File: src/rtl/branch_seq_ctrl.sv
// branch_seq_ctrl: multicycle instruction sequencer. It owns the PC, walks each
// instruction through FETCH/DECODE/EXEC/MEM/WB and drives the branch comparator.
// Optional feature macro: BR_STATS_EN adds saturating taken/not-taken branch counters.
//
// Handshakes: imem_req/mem_req are held high for as long as the FSM sits in
// FETCH/MEM. The matching ack completes the request on the rising edge where
// both are high. An ack seen while the request is low is ignored.
module branch_seq_ctrl #(
  parameter int              PC_W     = 32,
  parameter logic [PC_W-1:0] RESET_PC = '0
) (
  input  logic            clk,
  input  logic            rst_n,
  output logic            imem_req,
  output logic [PC_W-1:0] imem_addr,
  input  logic            imem_ack,
  input  logic            dec_is_br,
  input  logic [2:0]      dec_br_op,
  input  logic [PC_W-1:0] dec_br_target,
  input  logic            dec_is_mem,
  input  logic            dec_is_halt,
  output logic [2:0]      br_op,
  input  logic            is_branch,
  output logic            mem_req,
  input  logic            mem_ack,
  output logic            reg_we,
  output logic [PC_W-1:0] pc,
  output logic [2:0]      state,
`ifdef BR_STATS_EN
  output logic [15:0]     br_taken_cnt,
  output logic [15:0]     br_ntaken_cnt,
`endif
  output logic            halted
);

  typedef enum logic [2:0] {
    S_IDLE   = 3'd0,
    S_FETCH  = 3'd1,
    S_DECODE = 3'd2,
    S_EXEC   = 3'd3,
    S_MEM    = 3'd4,
    S_WB     = 3'd5,
    S_HALT   = 3'd6
  } state_e;

  state_e          state_q, state_d;
  logic [PC_W-1:0] pc_q, pc_d;

  // Decoded fields captured in DECODE so the decoder inputs may change afterwards.
  logic            is_br_q, is_mem_q, is_halt_q;
  logic [2:0]      br_op_q;
  logic [PC_W-1:0] target_q;

  logic            br_fire;   // EXEC cycle of a (non-halt) branch
  logic            br_taken;  // comparator says taken and opcode is a real branch

  assign br_fire  = (state_q == S_EXEC) && is_br_q && !is_halt_q;
  // Opcodes with the top bit set are never taken, whatever the comparator says.
  assign br_taken = br_fire && is_branch && !br_op_q[2];

  // State and PC registers.
  always_ff @(posedge clk or negedge rst_n) begin
    if (!rst_n) begin
      state_q <= S_IDLE;
      pc_q    <= RESET_PC;
    end else begin
      state_q <= state_d;
      pc_q    <= pc_d;
    end
  end

  // Capture the decoder outputs during DECODE.
  always_ff @(posedge clk or negedge rst_n) begin
    if (!rst_n) begin
      is_br_q   <= 1'b0;
      is_mem_q  <= 1'b0;
      is_halt_q <= 1'b0;
      br_op_q   <= 3'b111;
      target_q  <= '0;
    end else if (state_q == S_DECODE) begin
      is_br_q   <= dec_is_br;
      is_mem_q  <= dec_is_mem;
      is_halt_q <= dec_is_halt;
      br_op_q   <= dec_br_op;
      target_q  <= dec_br_target;
    end
  end

  // Next-state and next-PC selection.
  always_comb begin
    state_d = state_q;
    pc_d    = pc_q;
    case (state_q)
      S_IDLE:   state_d = S_FETCH;
      S_FETCH:  if (imem_ack) state_d = S_DECODE;
      S_DECODE: state_d = S_EXEC;
      S_EXEC: begin
        if (is_halt_q) begin
          state_d = S_HALT;
        end else if (is_br_q) begin
          state_d = S_FETCH;
          // Branch targets are forced word-aligned by clearing the low two bits.
          pc_d    = br_taken ? (target_q & ~PC_W'(3)) : pc_q + PC_W'(4);
        end else if (is_mem_q) begin
          state_d = S_MEM;
        end else begin
          state_d = S_WB;
        end
      end
      S_MEM:    if (mem_ack) state_d = S_WB;
      S_WB: begin
        state_d = S_FETCH;
        pc_d    = pc_q + PC_W'(4);
      end
      S_HALT:   state_d = S_HALT;
      default:  state_d = S_IDLE;
    endcase
  end

  // Moore-style outputs decoded from the current state.
  always_comb begin
    imem_req  = (state_q == S_FETCH);
    mem_req   = (state_q == S_MEM);
    reg_we    = (state_q == S_WB);
    halted    = (state_q == S_HALT);
    br_op     = br_fire ? br_op_q : 3'b111;
    imem_addr = pc_q;
    pc        = pc_q;
    state     = state_q;
  end

`ifdef BR_STATS_EN
  logic [15:0] br_taken_cnt_q, br_ntaken_cnt_q;

  // Saturating branch outcome counters, one increment per executed branch.
  always_ff @(posedge clk or negedge rst_n) begin
    if (!rst_n) begin
      br_taken_cnt_q  <= '0;
      br_ntaken_cnt_q <= '0;
    end else if (br_fire) begin
      if (br_taken) begin
        if (br_taken_cnt_q != 16'hFFFF) br_taken_cnt_q <= br_taken_cnt_q + 16'd1;
      end else begin
        if (br_ntaken_cnt_q != 16'hFFFF) br_ntaken_cnt_q <= br_ntaken_cnt_q + 16'd1;
      end
    end
  end

  assign br_taken_cnt  = br_taken_cnt_q;
  assign br_ntaken_cnt = br_ntaken_cnt_q;
`endif

endmodule

File: config.mk
export PLATFORM = ihp-sg13g2
export DESIGN_NAME = branch_seq_ctrl
export DESIGN_NICKNAME = d
export VERILOG_FILES = /design/src/rtl/branch_seq_ctrl.sv
export SDC_FILE = /design/constraint.sdc
export NUM_CORES = 1
export LEC_CHECK = 0
export BUFFER_PORTS_ARGS = -buffer_cell sg13g2_buf_2
export CORE_MARGIN = 22
export CORE_UTILIZATION = 53
export CTS_BUF_LIST = sg13g2_buf_16
export DETAILED_ROUTE_END_ITERATION = 8
export PLACE_DENSITY = 0.9
export SLEW_MARGIN = 15
export SYNTH_ARGS = -nofsm -noshare
export SYNTH_HDL_FRONTEND = slang
export SYNTH_SLANG_ARGS = --single-unit
export TNS_END_PERCENT = 100
File: constraint.sdc
create_clock -name clk -period 1.5 [get_ports clk]
set_input_delay 0.225 -clock clk [delete_from_list [all_inputs] [get_ports clk]]
set_output_delay 0.225 -clock clk [all_outputs]
set_load 0.05 [all_outputs]
==> results of run 1 <==
==> synthesized netlist by cell type (all sizes together) <==
| cell | instances | area (sq um) |
|---|---|---|
| nand2 | 26 | 188.7 |
| nor2b | 7 | 63.50 |
| o21ai | 33 | 299.4 |
| nand2b | 7 | 63.50 |
| inv | 19 | 103.4 |
| nand3 | 12 | 108.9 |
| dfrbpq | 69 | 3380 |
| a221oi | 7 | 101.6 |
| and2 | 10 | 90.72 |
| and4 | 7 | 101.6 |
| nor2 | 37 | 268.5 |
| and3 | 2 | 25.40 |
| nor4 | 14 | 196.0 |
| a21o | 3 | 38.10 |
| mux2 | 28 | 508.0 |
| a22oi | 13 | 141.0 |
| or4 | 1 | 14.52 |
| or3 | 1 | 12.70 |
| or2 | 6 | 54.43 |
| nor3 | 13 | 125.2 |
| nand4 | 12 | 130.6 |
| nand3b | 4 | 50.80 |
| buf | 55 | 428.2 |
| tielo | 1 | 7.258 |
| a21oi | 17 | 154.2 |
==> flip-flops by register name (all words and copies together) (netlist names) <==
register	flops
br_op_q	3
state	3
is_halt_q	1
imem_addr	30
is_mem_q	1
target_q	30
is_br_q	1
==> path summary, 6_finish.rpt <==
path	startpoint	to	slack (ns)	cells past startpoint
worst max-delay path	state[1]$_DFFE_PN0P_	imem_addr[9]$_DFFE_PN0P_	0.12	7
min in group asynchronous	rst_n	imem_addr[15]$_DFFE_PN0P_	0.41	2
worst min register to register	target_q[30]$_DFFE_PN0P_	target_q[30]$_DFFE_PN0P_	0.30	2
worst max register to register	state[1]$_DFFE_PN0P_	imem_addr[9]$_DFFE_PN0P_	0.12	7
max in group asynchronous	rst_n	is_halt_q$_DFFE_PN0P_	0.79	3
worst min-delay path	dec_br_op[0]	br_op_q[0]$_DFFE_PN1P_	0.14	2
==> cell families after synthesis <==
family,Yosys count,synth area share [%]
muxes,28,7.632
buffers and inverters,74,7.986
and+or+nand+nor,159,22.46
DFF,69,50.78
other,1,0.1090
AOI/OAI and AO/OA,73,11.03
==> worst max-delay path, cell delays in order, from the launching register on <==
cell,delay [ns]
dfrbpq_1,0.23
nor2b_2,0.22
a21o_1,0.16
and2_1,0.15
buf_2,0.14
buf_1,0.17
o21ai_1,0.08
a22oi_1,0.10
==> per-layer routing <==
layer | track usage (%) | wire [um]
Metal4 | 0.5927 | 770
Metal5 | 0 | 0
Metal3 | 12.57 | 6418
Metal2 | 23.21 | 8237
==> where the power goes <==
group	switching (W)	internal (W)
clock	0.000643	0.00165
sequential	0.000368	0.00344
combinational	0.00157	0.000905
==> per-stage QoR <==
stage | total power, W | utilization (%) | hold slack, ns
finish | 0.008581 | 69.81 | 0.1448
global route | 0.008916 | 69.81 | 0.1301
CTS | 0.008592 | 69.62 | 0.1380
detailed placement | 0.006251 | 62.84 | 0.2979
global placement | 0.006152 | 62.84 | 0.2935
floorplan | 0.005515 | - | 0.2790
==> placed cells by master, fill, tap and decap left out <==
cell type	Yosys	final
a21o_1	3	3
a21oi_1	17	17
a221oi_1	7	7
a22oi_1	13	13
and2_1	10	10
and3_1	2	2
and4_1	7	7
buf_1	45	41
buf_16	0	17
buf_2	8	125
buf_4	2	1
buf_8	0	1
dfrbpq_1	69	69
inv_1	19	30
mux2_1	28	28
nand2_1	26	26
nand2b_1	7	7
nand3_1	12	12
nand3b_1	4	4
nand4_1	12	12
nor2_1	37	37
nor2b_1	7	5
nor2b_2	0	2
nor3_1	12	12
nor3_2	1	1
nor4_1	10	10
nor4_2	4	4
o21ai_1	33	33
or2_1	6	6
or3_1	1	1
or4_1	1	1
tielo	1	4
==> timing repair <==
item / in CTS / in global routing
setup buffers: 0 / 2
setup endpoints to repair: 0 / 25
gates resized for setup: 0 / 3
==> layout make-up <==
class | count | area (sq um) | area share [%]
repair buffers | 168 | 1470 | 17.17
multi-input cells | 260 | 2745 | 32.08
inverters | 19 | 103.4 | 1.208
clock buffers | 17 | 771.1 | 9.010
clock inverters | 11 | 59.88 | 0.6996
tie cells | 4 | 29.03 | 0.3392
flip-flops and latches | 69 | 3380 | 39.50
==> qor.yml, run 1 <==
status: "complete, but fails checks"
failed_checks: "max-fanout violations"
vias: 3402
final_cells: 548
cts_root_buf: "buf_16"
rsz0062_at_grt: "false"
critical_path_class: "reg -> reg"
ys_ff_latch: 69
leakagePower_nw: 304.5
max-vdd-ir-drop_uv: 9384
fmax_ghz: 0.7269
period_minus_slack_ns: 1.376
critPathCaptureType: "register"
drive_gt1_share_pct: 27.55
hold_viol: 0
ys_seq_area_share_pct: 50.78
core_sq_um: 12260
period_share_pct: 91.71
wl_mm: 15.43
die-area_sq_um: 24360
hold_class: "in -> reg"
fanout_violations: 1
core.rowCount: 29
clk_latency_ns: 0.21
cts_sinks: 69
slew_headroom_pct: 89.91
start_util_pct: 54.30
max-clock-path-buffers: 2
gr-usage-all-layers_pct: 8.742
path_max_fanout: 8
fill_cells: 531
cts_hold_buf: 0
antenna_found_initial: 0
design_area_sq_um: 8559
drv_cap: 0
initialDrtViolationCount: 235
globalplace.congestion: 0.5436
grt_max_degree: 17
dpl.hpwl_mm: 12.01
dp_cells: 518
die_y_um: 156.1
drt-pass1-iter-count: 4
post_drt_wl_per_cell_um: 28.15
syn_area_sq_um: 6657
area_growth_pct: 28.56
portBuffers: 110
ios: 117
required_ns: 1.58
n_antenna_cell: 0
synth-warning-count: 1
cts_tree: "built"
power.density_nw_per_um2: 1003
grt_pass1_vias: 3415
clk_pin_slew_ns: 0.02
setup_slack_ns: 0.1244
tightestPinTransition_ns: 0.2530
ant_nets: 0
cp.arrival_ns: 1.45
startpoint_type: "register"
dpl-instance-area_sq_um: 7704
skew_ns: 0.006404
grt_pass1_wl_mm: 23.52
grt.overflow.total: 0
place_ws_ns: 0.06016
htreeDepth: 4
tap_cells: 0
tns_ns: 0
avgViaCountPerCell: 6.208
nets: 582
synth.avg_cell_area_sq_um: 16.48
setup_viol: 0
drc: 0
synth_cells: 404
die_w_um: 156.1
slew_viol_final: 0
ys_types: 29
numCtsBuffers: 17
Power figures use the tool's default switching activity.
==> run 2: changes to the inputs <==
--- a/config.mk
+++ b/config.mk
@@ -11,6 +11,7 @@
 export CTS_BUF_LIST = sg13g2_buf_16
 export DETAILED_ROUTE_END_ITERATION = 8
 export PLACE_DENSITY = 0.9
+export REMOVE_ABC_BUFFERS = 1
 export SLEW_MARGIN = 15
 export SYNTH_ARGS = -nofsm -noshare
 export SYNTH_HDL_FRONTEND = slang
==> qor.yml, run 2 (synthesis gave the netlist of run 1 again) <==
grt_max_degree: 17  # unchanged
start_util_pct: 54.30  # unchanged
design_area_sq_um: 8548  # was 8559 sq um
cp_slowest_cell: "or4_1"  # was dfrbpq_1
core_sq_um: 12260  # unchanged
clk_pin_slew_ns: 0.02  # about the same
wl_metal3_mm: 6.311  # was 6.418 mm
area_growth_pct: 28.40  # was 28.56%
max-clock-path-buffers: 2  # unchanged
dpl-instance-area_sq_um: 7675  # was 7704 sq um
grt.overflow.total: 0  # unchanged
skew_ns: 0.007504  # was 0.006404 ns
layout_common_cells: "buf_2 (121), dfrbpq_1 (69), buf_1 (45), nor2_1 (37), o21ai_1 (33)"  # was buf_2 (125), dfrbpq_1 (69), buf_1 (41), nor2_1 (37), o21ai_1 (33)
portBuffers: 110  # unchanged
die-area_sq_um: 24360  # unchanged
drt-pass1-iter-count: 5  # was 4
hold_start: "dec_br_op[2]"  # was dec_br_op[0]
finalPower_w: 0.008635  # was 0.008581 W
max-vdd-ir-drop_uv: 19240  # was 9384 uV
period_share_pct: 92.32  # was 91.71%
drv_cap: 0  # unchanged
hold_end: "br_op_q[2]$_DFFE_PN1P_"  # was br_op_q[0]$_DFFE_PN1P_
slowest_delay_ns: 0.25  # was 0.23 ns
vias: 3476  # was 3402
die_w_um: 156.1  # unchanged
critPathCaptureType: "register"  # unchanged
slew_headroom_pct: 89.10  # was 89.91%
hold_viol: 0  # unchanged
dp_cells: 516  # was 518
status: "complete, but fails checks"  # unchanged
crit-reg2reg-launch: "imem_addr[8]$_DFFE_PN0P_"  # was state[1]$_DFFE_PN0P_
grt_pass1_vias: 3382  # was 3415
tns_ns: 0  # unchanged
grt_pass1_wl_mm: 23.70  # was 23.52 mm
hold_class: "in -> reg"  # unchanged
reg2reg_setup_slack_ns: 0.12  # about the same
post_drt_wl_per_cell_um: 28.46  # was 28.15 um
tap_cells: 0  # unchanged
path_max_fanout: 8  # unchanged
setup_viol: 0  # unchanged
fill_cells: 573  # was 531
slew_viol_final: 0  # unchanged
failed_checks: "max-fanout violations"  # unchanged
r2r-end: "imem_addr[19]$_DFFE_PN0P_"  # was imem_addr[9]$_DFFE_PN0P_
path_cells: "nand3_1 -> or2_1 -> buf_1 -> or4_1 -> nor2_1 -> a221oi_1"  # was nor2b_2 -> a21o_1 -> and2_1 -> buf_2 -> buf_1 -> o21ai_1 -> a22oi_1
ios: 117  # unchanged
cts_hold_buf: 0  # unchanged
ant_nets: 0  # unchanged
initialDrtViolationCount: 228  # was 235
wl_mm: 15.57  # was 15.43 mm
core.rowCount: 29  # unchanged
n_antenna_cell: 0  # unchanged
cp.arrival_ns: 1.47  # was 1.45 ns
final_cells: 547  # was 548
htreeDepth: 4  # unchanged
dpl.hpwl_mm: 11.98  # was 12.01 mm
fin_hold_ws_ns: 0.1525  # was 0.1448 ns
antenna_found_initial: 0  # unchanged
metal2_length_mm: 8.446  # was 8.237 mm
cts_sinks: 69  # unchanged
required_ns: 1.58  # about the same
critical_path_class: "reg -> reg"  # unchanged
gr-usage-all-layers_pct: 8.779  # was 8.742%
cts_tree: "built"  # unchanged
holdPathStages: 2  # unchanged
reg2reg_depth: 6  # was 7
cts_root_buf: "buf_16"  # unchanged
drc: 0  # unchanged
numCtsBuffers: 17  # unchanged
wl_metal4_um: 781  # was 770 um
rsz0062_at_grt: "false"  # unchanged
globalplace.congestion: 0.5542  # was 0.5436
leakagePower_nw: 296.8  # was 304.5 nW
final_common_cell: "buf_2"  # unchanged
period_minus_slack_ns: 1.385  # was 1.376 ns
clk_latency_ns: 0.21  # about the same
nets: 581  # was 582
tightestPinTransition_ns: 0.2734  # was 0.2530 ns
fmax_ghz: 0.7221  # was 0.7269 GHz
drive_gt1_share_pct: 26.87  # was 27.55%
power.density_nw_per_um2: 1010  # was 1003 nW/um^2
avgViaCountPerCell: 6.355  # was 6.208
die_y_um: 156.1  # unchanged
fanout_violations: 1  # unchanged
startpoint_type: "register"  # unchanged
[run 2: cell types whose count changed in the layout (fill, tap and decap cells not counted), sizes merged]
cell,before,now
buf,185,184
[run 2: worst max path at each step]
stage               cells after the start                         to  slack (ns)                      from
CTS                                     6  imem_addr[19]$_DFFE_PN0P_        0.06  imem_addr[8]$_DFFE_PN0P_
detailed placement                      6  imem_addr[25]$_DFFE_PN0P_        0.11      state[1]$_DFFE_PN0P_
finish                                  6  imem_addr[19]$_DFFE_PN0P_        0.12  imem_addr[8]$_DFFE_PN0P_
global route                            8  imem_addr[19]$_DFFE_PN0P_        0.02      state[2]$_DFFE_PN0P_
global placement                        6  imem_addr[31]$_DFFE_PN0P_        0.19      state[1]$_DFFE_PN0P_
floorplan                               3        is_br_q$_DFFE_PN0P_       -0.84      state[1]$_DFFE_PN0P_
[run 2: report_power, final]
part           internal [W]  switching [W]  total (W)
registers           0.00344       0.000341    0.00378
clock network       0.00165       0.000649    0.00230
logic              0.000921        0.00163    0.00256
total               0.00601        0.00262    0.00864
[run 2: what timing repair did]
action                                  in CTS  in global routing
gates resized for setup                      0                  3
setup buffers                                0                  3
endpoints found under the setup margin       0                 15
[run 2: layer usage]
| metal | vias up | share of wire (%) | GRT usage, % |
|---|---|---|---|
| Metal3 | 146 | 41 | 12.64 |
| Metal1 | 1718 | - | - |
| Metal4 | 4 | 5.0 | 0.2294 |
| Metal5 | - | 0.17 | 0 |
| Metal2 | 1608 | 54 | 23.65 |
[run 2: final cells by class]
type                            count  area (sq um)  area share [%]
Clock buffer                       17         771.1           9.021
Timing Repair Buffer              167          1448           16.94
Multi-Input combinational cell    260          2756           32.24
Sequential cell                    69          3380           39.55
Clock inverter                     11         59.88          0.7005
Inverter                           19         103.4           1.210
Tie cell                            4         29.03          0.3396
[run 2: stage by stage]
stage                     util [%]  setup WS, ns
final                        69.72        0.1152
after global routing         69.72       0.01729
after CTS                    69.38       0.06358
after detailed placement     62.60        0.1056
after global placement       62.60        0.1894
after floorplan                  -       -0.8431
[run 2: critical path: cells and delay by family (launching register included)]
family                 cells  cell delay (ns)
AND/OR/NAND/NOR            4             0.76
flip-flops                 1             0.24
buffers and inverters      1             0.17
AO/OA/AOI/OAI              1             0.08
==> run 3: changes to the inputs <==
--- a/config.mk
+++ b/config.mk
@@ -6,11 +6,13 @@
 export NUM_CORES = 1
 export LEC_CHECK = 0
 export BUFFER_PORTS_ARGS = -buffer_cell sg13g2_buf_2
+export CELL_PAD_IN_SITES_DETAIL_PLACEMENT = 0
+export CELL_PAD_IN_SITES_GLOBAL_PLACEMENT = 1
 export CORE_MARGIN = 22
-export CORE_UTILIZATION = 53
+export CORE_UTILIZATION = 41
 export CTS_BUF_LIST = sg13g2_buf_16
 export DETAILED_ROUTE_END_ITERATION = 8
-export PLACE_DENSITY = 0.9
+export PLACE_DENSITY = 0.89
 export REMOVE_ABC_BUFFERS = 1
 export SLEW_MARGIN = 15
 export SYNTH_ARGS = -nofsm -noshare
==> qor.yml, run 3 (synthesis gave the netlist of run 1 again) <==
status: "complete, but fails checks"  # unchanged
htreeDepth: 4  # unchanged
slew_viol_final: 0  # unchanged
dp_cells: 521  # was 516
metal2_length_mm: 8.269  # was 8.446 mm
clk_latency_ns: 0.21  # about the same
ios: 117  # unchanged
cts_sinks: 69  # unchanged
drive_gt1_share_pct: 26.18  # was 26.87%
antenna_found_initial: 0  # unchanged
nets: 584  # was 581
die_y_um: 171.4  # was 156.1 um
post_drt_wl_per_cell_um: 27.74  # was 28.46 um
power.density_nw_per_um2: 1003  # was 1010 nW/um^2
start_util_pct: 41.96  # was 54.30%
fmax_ghz: 0.7278  # was 0.7221 GHz
drt-pass1-iter-count: 4  # was 5
rsz0062_at_grt: "false"  # unchanged
core.rowCount: 33  # was 29
gr-usage-all-layers_pct: 7.142  # was 8.779%
period_minus_slack_ns: 1.374  # was 1.385 ns
die_w_um: 171.4  # was 156.1 um
max-clock-path-buffers: 2  # unchanged
leakagePower_nw: 511.6  # was 296.8 nW
globalplace.congestion: 0.5264  # was 0.5542
initialDrtViolationCount: 179  # was 228
layout_common_cells: "buf_2 (118), dfrbpq_1 (69), buf_1 (49), nor2_1 (37), o21ai_1 (33)"  # was buf_2 (121), dfrbpq_1 (69), buf_1 (45), nor2_1 (37), o21ai_1 (33)
numCtsBuffers: 17  # unchanged
period_share_pct: 91.60  # was 92.32%
fanout_violations: 1  # unchanged
tightestPinTransition_ns: 0.4048  # was 0.2734 ns
tap_cells: 0  # unchanged
critPathCaptureType: "register"  # unchanged
path_max_fanout: 8  # unchanged
failed_checks: "max-fanout violations"  # unchanged
cp.arrival_ns: 1.46  # was 1.47 ns
hold_viol: 0  # unchanged
wl_metal4_um: 433  # was 781 um
die-area_sq_um: 29390  # was 24360 sq um
required_ns: 1.59  # was 1.58 ns
grt_max_degree: 17  # unchanged
core_sq_um: 15870  # was 12260 sq um
skew_ns: 0.002783  # was 0.007504 ns
grt.overflow.total: 0  # unchanged
cts_hold_buf: 0  # unchanged
portBuffers: 110  # unchanged
avgViaCountPerCell: 6.042  # was 6.355
clk_pin_slew_ns: 0.02  # about the same
startpoint_type: "register"  # unchanged
grt_pass1_wl_mm: 22.99  # was 23.70 mm
vias: 3323  # was 3476
finalPower_w: 0.008588  # was 0.008635 W
wl_metal3_mm: 6.556  # was 6.311 mm
cts_root_buf: "buf_16"  # unchanged
ant_nets: 0  # unchanged
fin_hold_ws_ns: 0.1430  # was 0.1525 ns
wl_mm: 15.26  # was 15.57 mm
final_cells: 550  # was 547
n_antenna_cell: 0  # unchanged
slew_headroom_pct: 83.86  # was 89.10%
drv_cap: 0  # unchanged
hold_class: "in -> reg"  # unchanged
drc: 0  # unchanged
dpl.hpwl_mm: 12.00  # was 11.98 mm
cts_tree: "built"  # unchanged
setup_viol: 0  # unchanged
max-vdd-ir-drop_uv: 7106  # was 19240 uV
grt_pass1_vias: 3380  # was 3382
critical_path_class: "reg -> reg"  # unchanged
final_common_cell: "buf_2"  # unchanged
area_growth_pct: 28.62  # was 28.40%
[run 3: changes by cell type in the layout (fill, tap and decap cells not counted), sizes merged]
| cell | delta |
|---|---|
| buf | +3 |
[run 3: layout make-up]
cell class                      count  area (sq um)
Inverter                           19         103.4
Clock buffer                       17         771.1
Sequential cell                    69          3380
Timing Repair Buffer              170          1479
Clock inverter                     11         59.88
Multi-Input combinational cell    260          2740
Tie cell                            4         29.03
Fill cell                         890          7305
[run 3: path summary, 6_finish.rpt]
path | startpoint | end | slack [ns] | cells past startpoint
max | is_br_q$_DFFE_PN0P_ | imem_addr[11]$_DFFE_PN0P_ | 0.13 | 7
max reg2reg | is_br_q$_DFFE_PN0P_ | imem_addr[11]$_DFFE_PN0P_ | 0.13 | 7
max in group asynchronous | rst_n | imem_addr[9]$_DFFE_PN0P_ | 0.79 | 3
min reg2reg | br_op_q[1]$_DFFE_PN1P_ | br_op_q[1]$_DFFE_PN1P_ | 0.30 | 2
min in group asynchronous | rst_n | imem_addr[3]$_DFFE_PN0P_ | 0.23 | 1
min | dec_br_op[1] | br_op_q[1]$_DFFE_PN1P_ | 0.14 | 2
[run 3: worst max-delay path: stages, from the launching register on]
cell	delay, ns
dfrbpq_1	0.19
nor2b_1	0.18
buf_1	0.14
and4_1	0.28
buf_1	0.21
or3_1	0.14
o21ai_1	0.05
a21oi_1	0.07
[run 3: where the power goes]
part           internal, W  total, W  switching [W]
clock              0.00165   0.00230       0.000648
sequential         0.00344   0.00378       0.000340
combinational     0.000923   0.00251        0.00159
total              0.00601   0.00859        0.00258
[run 3: stage by stage]
stage	cell area (sq um)	setup TNS (ns)	setup slack [ns]	util (%)
global route	8562	0	0.002565	53.96
floorplan	6251	-33.22	-0.8431	-
detailed placement	7718	0	0.1301	48.64
finish	8562	0	0.1260	53.96
CTS	8549	0	0.08042	53.88
global placement	7718	0	0.1771	48.64
[run 3: layer usage]
metal	vias up	GRT usage [%]	share of wire [%]
Metal1	1733	-	-
Metal2	1509	18.39	54
Metal3	81	11.03	43
Metal4	0	0.04761	2.8
Metal5	-	0	0
[run 3: timing repair]
action,4_1_cts,5_1_grt
gates resized for setup,0,3
endpoints found under the setup margin,0,5
hold endpoints to repair,0,0
setup buffers,0,1
